**src/rtl/muldiv_ctl_if.sv**
```systemverilog
// Pipeline-to-HI/LO-sequencer bundle: D/E instructions in, start/commit/stall controls out.
// master = pipeline side driving instructions, slave = muldiv_ctl.
interface muldiv_ctl_if;
  logic [31:0] instrD;
  logic [31:0] instrE;
  logic        enE;
  logic        md_start;
  logic [1:0]  md_op;
  logic        md_busy;
  logic        hilo_we;
  logic        mthi_we;
  logic        mtlo_we;
  logic        stall_md;

  modport master (
    output instrD, instrE, enE,
    input  md_start, md_op, md_busy, hilo_we, mthi_we, mtlo_we, stall_md
  );

  modport slave (
    input  instrD, instrE, enE,
    output md_start, md_op, md_busy, hilo_we, mthi_we, mtlo_we, stall_md
  );
endinterface

```
**src/rtl/muldiv_ctl.sv**
```systemverilog
// Sequencer for an iterative mult/div HI/LO unit: start pulse in E, commit N cycles later.
// Latency MULT_CYCLES/DIV_CYCLES; stalls D on any HI/LO access while the unit is occupied.
module muldiv_ctl #(
  parameter int MULT_CYCLES = 5,
  parameter int DIV_CYCLES  = 10
) (
  input  logic          clk,
  input  logic          rst_n,
  muldiv_ctl_if.slave   bus
);

  localparam logic [0:0] S_IDLE = 1'b0;
  localparam logic [0:0] S_BUSY = 1'b1;

  localparam logic [3:0] MULT_LOAD = 4'(MULT_CYCLES - 1);
  localparam logic [3:0] DIV_LOAD  = 4'(DIV_CYCLES - 1);

  logic [0:0] state_q, state_d;
  logic [3:0] cnt_q, cnt_d;

  logic [5:0] funct_e, funct_d;
  logic       special_e, special_d;
  logic       md_class_e, hilo_class_d;
  logic       is_mthi_e, is_mtlo_e;
  logic       start, busy;

  always_comb begin
    special_e    = (bus.instrE[31:26] == 6'd0);
    special_d    = (bus.instrD[31:26] == 6'd0);
    funct_e      = bus.instrE[5:0];
    funct_d      = bus.instrD[5:0];
    // 0x18..0x1B are the mult/div group, 0x10..0x13 the HI/LO moves
    md_class_e   = special_e && (funct_e[5:2] == 4'b0110);
    hilo_class_d = special_d && ((funct_d[5:2] == 4'b0110) || (funct_d[5:2] == 4'b0100));
    is_mthi_e    = special_e && (funct_e == 6'h11);
    is_mtlo_e    = special_e && (funct_e == 6'h13);
  end

  // rst_n gates the combinational outputs so they read 0 for the whole reset window
  assign start = rst_n && bus.enE && md_class_e && (state_q == S_IDLE);
  assign busy  = rst_n && (start || (state_q == S_BUSY));

  always_comb begin
    state_d = state_q;
    cnt_d   = cnt_q;
    if (state_q == S_IDLE) begin
      if (start) begin
        state_d = S_BUSY;
        cnt_d   = funct_e[1] ? DIV_LOAD : MULT_LOAD;
      end
    end else begin
      if (cnt_q == 4'd0) begin
        state_d = S_IDLE;
      end else begin
        cnt_d = cnt_q - 4'd1;
      end
    end
  end

  always_ff @(posedge clk or negedge rst_n) begin
    if (!rst_n) begin
      state_q <= S_IDLE;
      cnt_q   <= 4'd0;
    end else begin
      state_q <= state_d;
      cnt_q   <= cnt_d;
    end
  end

  assign bus.md_start = start;
  assign bus.md_op    = start ? funct_e[1:0] : 2'b00;
  assign bus.md_busy  = busy;
  assign bus.hilo_we  = rst_n && (state_q == S_BUSY) && (cnt_q == 4'd0);
  assign bus.mthi_we  = rst_n && bus.enE && is_mthi_e && !busy;
  assign bus.mtlo_we  = rst_n && bus.enE && is_mtlo_e && !busy;
  assign bus.stall_md = busy && hilo_class_d;

endmodule

```
**src/flat_wrapper.sv**
```systemverilog
// flat-port wrapper written by rule: the top's interface ports become plain ports
module muldiv_ctl_flat 
#(
  parameter int MULT_CYCLES = 5,
  parameter int DIV_CYCLES  = 10
)
  (clk, rst_n, bus_instrD, bus_instrE, bus_enE, bus_md_start, bus_md_op, bus_md_busy, bus_hilo_we, bus_mthi_we, bus_mtlo_we, bus_stall_md);
  muldiv_ctl_if bus_i ();
  input  logic clk;
  input  logic rst_n;
  input wire logic [$bits(bus_i.instrD)-1:0] bus_instrD;
  input wire logic [$bits(bus_i.instrE)-1:0] bus_instrE;
  input wire logic [$bits(bus_i.enE)-1:0] bus_enE;
  output wire logic [$bits(bus_i.md_start)-1:0] bus_md_start;
  output wire logic [$bits(bus_i.md_op)-1:0] bus_md_op;
  output wire logic [$bits(bus_i.md_busy)-1:0] bus_md_busy;
  output wire logic [$bits(bus_i.hilo_we)-1:0] bus_hilo_we;
  output wire logic [$bits(bus_i.mthi_we)-1:0] bus_mthi_we;
  output wire logic [$bits(bus_i.mtlo_we)-1:0] bus_mtlo_we;
  output wire logic [$bits(bus_i.stall_md)-1:0] bus_stall_md;
  assign bus_i.instrD = bus_instrD;
  assign bus_i.instrE = bus_instrE;
  assign bus_i.enE = bus_enE;
  assign bus_md_start = bus_i.md_start;
  assign bus_md_op = bus_i.md_op;
  assign bus_md_busy = bus_i.md_busy;
  assign bus_hilo_we = bus_i.hilo_we;
  assign bus_mthi_we = bus_i.mthi_we;
  assign bus_mtlo_we = bus_i.mtlo_we;
  assign bus_stall_md = bus_i.stall_md;
  muldiv_ctl #(.MULT_CYCLES(MULT_CYCLES), .DIV_CYCLES(DIV_CYCLES)) u_core (.clk(clk), .rst_n(rst_n), .bus(bus_i));
endmodule
```
**config.mk**
```make
export PLATFORM = asap7
export DESIGN_NAME = muldiv_ctl_flat
export DESIGN_NICKNAME = d
export VERILOG_FILES = /design/src/rtl/muldiv_ctl_if.sv /design/src/rtl/muldiv_ctl.sv /design/src/flat_wrapper.sv
export SDC_FILE = /design/constraint.sdc
export NUM_CORES = 1
export LEC_CHECK = 0
export BUFFER_PORTS_ARGS = -buffer_cell BUFx4_ASAP7_75t_R
export CAP_MARGIN = 40
export CORE_MARGIN = 1
export CORE_UTILIZATION = 25
export CORNER = BC
export DETAILED_ROUTE_END_ITERATION = 8
export PLACE_DENSITY = 0.65
export SLEW_MARGIN = 40
export SYNTH_ARGS = -nofsm -noshare
export SYNTH_HDL_FRONTEND = slang
export SYNTH_SLANG_ARGS = --single-unit
export TNS_END_PERCENT = 5
```
**constraint.sdc**
```tcl
# times in ps, capacitances in fF
create_clock -name clk -period 345 [get_ports clk]
set_input_delay 103.5 -clock clk [delete_from_list [all_inputs] [get_ports clk]]
set_output_delay 103.5 -clock clk [all_outputs]
set_load 2 [all_outputs]
```
==> results.txt, run 1 <==
status - finished, final reports clean
ant diodes - 0
RSZ-0062 raised after global routing - no
clock sinks - 5
Post CTS Setup Buffer Count - 0
die width - 7.301 um
vias in the first global route - 759
Period Utilization, post-route - 99.27%
largest net degree at the start of global routing - 10
Final setup viols - 0
slowest stage delay, CP - 35 ps
layout cell share with drive strength beyond 1 - 51.00%
LEAKAGE - 0.006733 uW
Max-Slew Margin vs Limit - 81.87%
Max Cap Viol - 0
CTS tree - built
commonest non-fill, non-tap cell in the layout - BUFx4
CP Class - primary input to primary output
syn avg cell area - 0.1152 um2
CTS hold repair buffers - 0
DR iter-0 viols - 1
final hold viol count - 0
first-pass GRT wire length - 306 um
Worst setup EP type - primary output
Synth area leaders - DFFASRHQNx1, OR4x1, INVx1
Rows - 19
Tightest Hold Check Type - register to register
Antenna Nets Post-Route - 0
grt total ovfl - 0
die area - 53.30 um2
worst slew pin tran - 58.02 ps
cell accounting for the most synthesized area - DFFASRHQNx1
ys flop type - DFFASRHQNx1
post-synthesis register bit count - 5
power per cell area - 4506 nW/um2
YS warnings - 1
top layer in use - M5
design area - 11.72 um2
Die Span Y - 7.301 um
minimum clock period - 342.5 ps
clock slew at reported path FFs - 9 ps
Yosys top cell area share - 26.97%
max frequency - 2920 MHz
DRC - 0
crit-path max FO - 4
FF-to-FF Start - u_core.state_q
Final Skew - 1.215 ps
Critical Path RT - 242 ps
Gate Count Post-Synth - 61
mapped cell area - 7.028 um2
DP HPWL - 165.1 um
CTS HTree Levels - 1
CP most frequent cell - BUFx4
Syn-to-layout area delta - 66.79%
vias per cell - 5.377
wire length on M2 - 65 um
Hold Crit Start - u_core.cnt_q[3]
Initial DRT Pass Iterations - 2
Num CTS Buffers - 3
Crit path arrival time - 239 ps
Clock Root Buffer - BUFx2
number of port buffers - 31
GP Congestion - 0.5029
DR vias - 742
CP startpoint kind - primary input
final core utilization - 43.62%
Crit-path slowest cell - OR4x1
most frequent cells in the layout - BUFx4, INVx1
Synth async-reset ratio - 100.0%
final net count - 168
Clock Latency Late Sink - 26 ps
routed wl M4 - 31 um
Final Max Slew Viols - 0
cells along the critical path - BUFx4 > OR4x1 > NOR2x1 > AO32x1 > AND4x2 > BUFx4
Ports - 75
WL final - 193 um
setup TNS - 0 ps
Yosys cell types - 26
WL M3 - 83 um
sequential share of the synthesized area - 26.97%
WL per Instance - 1.399 um
initial core utilization - 26.15%
Max VDD drop - 0.001526 V
core area - 26.87 um2
Post-DP Area - 11.43 um2
maximum clock path buffer count - 2
Tot GR Track Use - 4.703%
post-CTS sizing - 0
Worst Setup SP - bus_instrE[27]
critical path: cells and delay by family:
kind | cells | cell delay [ps]
AND/OR/NAND/NOR | 3 | 77
buffers and inverters | 2 | 34
AO/OA/AOI/OAI | 1 | 23
cell usage after synthesis, types with 2 or more instances:
library cell  count
AND4x2            3
OR2x2             2
AND3x1            3
OA211x2           3
AND5x1            3
OR4x1             5
NOR2x1            5
AND2x2            3
NAND2x1           3
OR3x1             2
DFFASRHQNx1       5
INVx1            10
cells by family (layout without fill, tap and decap cells):
family	Yosys count	after routing	synth area share [%]
other cells	1	5	0.6224
simple gates	31	31	42.74
xor+xnor	1	1	2.282
buf+inv	13	48	10.17
compound gates	10	10	17.22
flops	5	5	26.97
report_power, final:
| part | total, uW | internal [uW] | switching [uW] |
|---|---|---|---|
| registers | 12.3 | 12.1 | 0.172 |
| clock network | 24.4 | 15.2 | 9.21 |
| logic | 16.2 | 10.1 | 6.01 |
| total | 52.8 | 37.4 | 15.4 |
layout make-up:
cell class	instances	area [um2]
Timing Repair Buffer	33	3.339
Clock buffer	4	0.2916
Sequential cell	5	1.895
Multi-Input combinational cell	42	4.374
Fill cell	158	15.15
Tap cell	38	1.108
Tie cell	5	0.2187
Inverter	11	0.4957
final timing paths:
path,to,slack [ps],cells past startpoint
setup / recovery,bus_stall_md,3,6
hold / removal,u_core.cnt_q[3],55,2
setup reg to reg,u_core.cnt_q[0],181,4
hold reg to reg,u_core.cnt_q[3],55,2
max in group asynchronous,u_core.cnt_q[2],242,2
min in group asynchronous,u_core.cnt_q[0],90,2
stage by stage:
stage	hold WS [ps]	std cells	power, uW	worst slack [ps]
global route	55.43	138	54.63	0.1267
global placement	53.64	134	28.46	4.284
floorplan	51.82	65	16.77	29.31
CTS	54.44	138	53.23	2.983
finish	54.65	138	52.82	2.536
detailed placement	54.21	134	28.61	3.516
layer usage:
layer	track usage, %	up-vias
M7	0	-
M6	0	0
M5	3.488	0
M4	2.762	11
M3	9.063	56
M2	8.026	382
M1	-	293
sequential cells by signal (all words and copies together) (netlist names):
name            count
u_core.state_q      1
u_core.cnt_q        4
(Power assumes the default switching activity.)
==> run 2, diff against run 1 <==
==> constraint.sdc (replaced) <==
# times in ps, capacitances in fF
create_clock -name clk -period 440 [get_ports clk]
set_input_delay 132 -clock clk [delete_from_list [all_inputs] [get_ports clk]]
set_output_delay 132 -clock clk [all_outputs]
set_load 2 [all_outputs]
==> results.txt, run 2 (synthesis gave the netlist of run 1 again) <==
core area - 26.87 um2
Fillers - 160
number of port buffers - 31
Final Skew - 1.057 ps
PnR worst setup slack - 37.79 ps
die width - 7.301 um
multi-input logic area - 4.374 um2
Syn-to-layout area delta - 64.31%
vias per cell - 5.169
clock sinks - 5
setup TNS - 0 ps
Levels on crit path - 6
final net count - 166
r2r setup slk - 277 ps
CP startpoint kind - primary input
Initial DRT Pass Iterations - 3
Final Max Slew Viols - 0
Worst setup EP type - primary output
CP most frequent cell - BUFx4
Rows - 19
grt total ovfl - 0
Num CTS Buffers - 3
status - finished, final reports clean
Clock Root Buffer - BUFx2
post-CTS sizing - 0
WL per Instance - 1.375 um
LEAKAGE - 0.006521 uW
Setup WS pre-CTS - 39.05 ps
initial core utilization - 26.15%
layout cell share with drive strength beyond 1 - 50.00%
WL final - 187 um
Period Utilization, post-route - 91.41%
largest net degree at the start of global routing - 12
Die Span Y - 7.301 um
max frequency - 2486 MHz
Antenna Nets Post-Route - 0
DR vias - 703
DRC - 0
Ports - 75
max FFs per register - 4
Worst Hold Slack - 54.34 ps
Tightest Hold Check Type - register to register
most frequent cells in the layout - BUFx4, INVx1
biggest regs - u_core.cnt_q: 4 flops, u_core.state_q: 1 flops
CTS hold repair buffers - 0
ant diodes - 0
commonest non-fill, non-tap cell in the layout - BUFx4
power per cell area - 3522 nW/um2
CTS HTree Levels - 1
Top delay family on crit path - simple AND/OR/NAND/NOR gates
Crit path arrival time - 270 ps
worst slew pin tran - 56.71 ps
Max Cap Viol - 0
cells along the critical path - BUFx4 > NAND2x1 > OR4x1 > OR5x1 > NOR2x1 > BUFx4
hold path depth - 2
Top reg by flops - u_core.cnt_q
Critical Path RT - 308 ps
CP Buf/Inv Count - 2
Clock Latency Late Sink - 26 ps
Reg area - 1.895 um2
Final setup viols - 0
vias in the first global route - 741
Post CTS Setup Buffer Count - 0
minimum clock period - 402.2 ps
DR iter-0 viols - 18
first-pass GRT wire length - 317 um
Max VDD drop - 0.001491 V
GP Congestion - 0.5024
final hold viol count - 0
CTS tree - built
Crit-path slowest cell - OR5x1
worst r2r path cells - 4
clock slew at reported path FFs - 9 ps
slowest stage delay, CP - 41 ps
die area - 53.30 um2
Max-Slew Margin vs Limit - 82.28%
maximum clock path buffer count - 2
RSZ-0062 raised after global routing - no
crit-path max FO - 11
CP Class - primary input to primary output
DP HPWL - 156.3 um
Tot GR Track Use - 4.802%
## run 2: area by class of cell
class | instances | area share [%]
multi-input cells | 42 | 37.88
repair buffers | 31 | 27.40
flip-flops and latches | 5 | 16.41
well taps | 38 | 9.596
inverters | 11 | 4.293
clock buffers | 4 | 2.525
tie cells | 5 | 1.894
## run 2: final timing paths
path | from | to
max | rst_n | bus_mthi_we
max reg2reg | u_core.state_q | u_core.cnt_q[0]
min reg2reg | u_core.cnt_q[3] | u_core.cnt_q[3]
min | u_core.cnt_q[3] | u_core.cnt_q[3]
min in group asynchronous | rst_n | u_core.cnt_q[0]
max in group asynchronous | rst_n | u_core.cnt_q[2]
## run 2: per-layer routing
layer | global-route usage, % | wire (um) | vias to the layer above
M1 | - | - | 289
M2 | 8.466 | 68 | 363
M3 | 9.618 | 79 | 41
M4 | 3.412 | 30 | 10
M5 | 2.159 | 8 | 0
M6 | 0 | 0 | 0
M7 | 0 | 0 | -
## run 2: worst reg2reg max path, delay by kind of cell (launching register included)
kind	cells	stage delay [ps]
DFF	1	62
AOI/OAI and AO/OA	2	36
and+or+nand+nor	1	33
buffers and inverters	1	18
## run 2: stage by stage
stage               area, um2  std cells  total power, uW  utilization [%]
floorplan               7.203         65            13.15                -
global placement        11.26        132            21.95            41.89
detailed placement      11.26        132            22.08            41.89
CTS                     11.55        136            40.97            42.97
global route            11.55        136            42.85            42.97
finish                  11.55        136            40.67            42.97
## run 2: power breakdown
group | total [uW] | switching [uW] | internal, uW
clock network | 18.8 | 6.93 | 11.9
logic | 12.2 | 4.55 | 7.66
registers | 9.64 | 0.135 | 9.50
==> run 3, diff against run 2 <==
--- a/config.mk
+++ b/config.mk
@@ -7,11 +7,13 @@
 export LEC_CHECK = 0
 export BUFFER_PORTS_ARGS = -buffer_cell BUFx4_ASAP7_75t_R
 export CAP_MARGIN = 40
+export CELL_PAD_IN_SITES_DETAIL_PLACEMENT = 0
+export CELL_PAD_IN_SITES_GLOBAL_PLACEMENT = 1
 export CORE_MARGIN = 1
-export CORE_UTILIZATION = 25
+export CORE_UTILIZATION = 22
 export CORNER = BC
 export DETAILED_ROUTE_END_ITERATION = 8
-export PLACE_DENSITY = 0.65
+export PLACE_DENSITY_LB_ADDON = 0.1
 export SLEW_MARGIN = 40
 export SYNTH_ARGS = -nofsm -noshare
 export SYNTH_HDL_FRONTEND = slang
==> results.txt, run 3 (synthesis gave the netlist of run 1 again) <==
GP Congestion - 0.5004
Clock Root Buffer - BUFx2
CTS tree - built
CTS HTree Levels - 1
DP HPWL - 162.1 um
Period Utilization, post-route - 91.23%
Max-Slew Margin vs Limit - 81.83%
clock slew at reported path FFs - 9 ps
number of port buffers - 31
power per cell area - 3521 nW/um2
commonest non-fill, non-tap cell in the layout - BUFx4
post-route insts no fill - 138
final net count - 166
biggest regs - u_core.cnt_q: 4 flops, u_core.state_q: 1 flops
vias in the first global route - 743
Syn-to-layout area delta - 65.14%
minimum clock period - 401.4 ps
Worst Hold Slack - 54.87 ps
Crit path arrival time - 269 ps
most frequent cells in the layout - BUFx4, INVx1
RSZ-0062 raised after global routing - no
crit-path max FO - 11
DRC - 0
Final Max Slew Viols - 0
first-pass GRT wire length - 303 um
Initial DRT Pass Iterations - 3
Post-DP Area - 11.31 um2
post-CTS sizing - 0
ant diodes - 0
maximum clock path buffer count - 2
die width - 7.651 um
Placed Cells incl. Taps - 134
Fillers - 181
LEAKAGE - 0.006521 uW
die area - 58.54 um2
core area - 30.33 um2
CP startpoint kind - primary input
Top reg by flops - u_core.cnt_q
initial core utilization - 23.17%
Die Span Y - 7.651 um
worst slew pin tran - 58.14 ps
max FFs per register - 4
Tightest Hold Check Type - register to register
CP Class - primary input to primary output
DR iter-0 viols - 8
Num CTS Buffers - 3
design area - 11.61 um2
max frequency - 2491 MHz
Critical Path RT - 308 ps
WL final - 184 um
total power - 40.87 uW
largest net degree at the start of global routing - 12
WL per Instance - 1.333 um
Antenna Nets Post-Route - 0
vias per cell - 5.007
Clock Latency Late Sink - 26 ps
CTS hold repair buffers - 0
clock sinks - 5
Tot GR Track Use - 3.977%
Worst setup EP type - primary output
grt total ovfl - 0
Max VDD drop - 0.001117 V
DR vias - 691
Rows - 20
Max Cap Viol - 0
layout cell share with drive strength beyond 1 - 50.00%
setup TNS - 0 ps
Post CTS Setup Buffer Count - 0
status - finished, final reports clean
Final Skew - 0.9861 ps
Ports - 75
final hold viol count - 0
Final setup viols - 0
## run 3: cell counts in the layout (fill, tap and decap cells not counted)
No cell type changed its count.
## run 3: cell type report
class	instances	area [um2]	share of cell area, %
clock buffers	4	0.2916	2.513
inverters	11	0.4957	4.271
multi-input cells	42	4.374	37.69
flip-flops and latches	5	1.895	16.33
well taps	40	1.166	10.05
tie cells	5	0.2187	1.884
repair buffers	31	3.164	27.26
## run 3: path summary, 6_finish.rpt
check,start,endpoint,slack (ps),cells after the start
worst min-delay path,u_core.cnt_q[3],u_core.cnt_q[3],55,2
worst min register to register,u_core.cnt_q[3],u_core.cnt_q[3],55,2
worst max register to register,u_core.state_q,u_core.cnt_q[0],277,4
max in group asynchronous,rst_n,u_core.cnt_q[2],324,1
min in group asynchronous,rst_n,u_core.cnt_q[1],105,1
worst max-delay path,rst_n,bus_mthi_we,39,6
## run 3: critical path, cell delays in order
cell and delay (ps):
BUFx4 21, NAND2x1 8, OR4x1 37, OR5x1 41, NOR2x1 9, BUFx4 19
## run 3: stage by stage
stage | setup WS (ps) | util, %
after floorplan | 67.31 | -
after global placement | 38.49 | 37.31
after detailed placement | 38.36 | 37.31
after CTS | 37.60 | 38.27
after global routing | 32.34 | 38.27
final | 38.58 | 38.27
## run 3: power by group
part | internal [uW] | switching, uW | leakage [uW]
registers | 9.49 | 0.131 | 0.000497
clock network | 11.9 | 7.16 | 0.000174
logic | 7.66 | 4.51 | 0.00585
total | 29.1 | 11.8 | 0.00652
## run 3: metal layers
layer	GRT usage, %	wire [um]	up-vias
M7	0	0	-
M3	7.342	78	41
M6	0	0	0
M4	2.898	23	17
M5	2.237	18	0
M1	-	-	289
M2	7.257	62	344
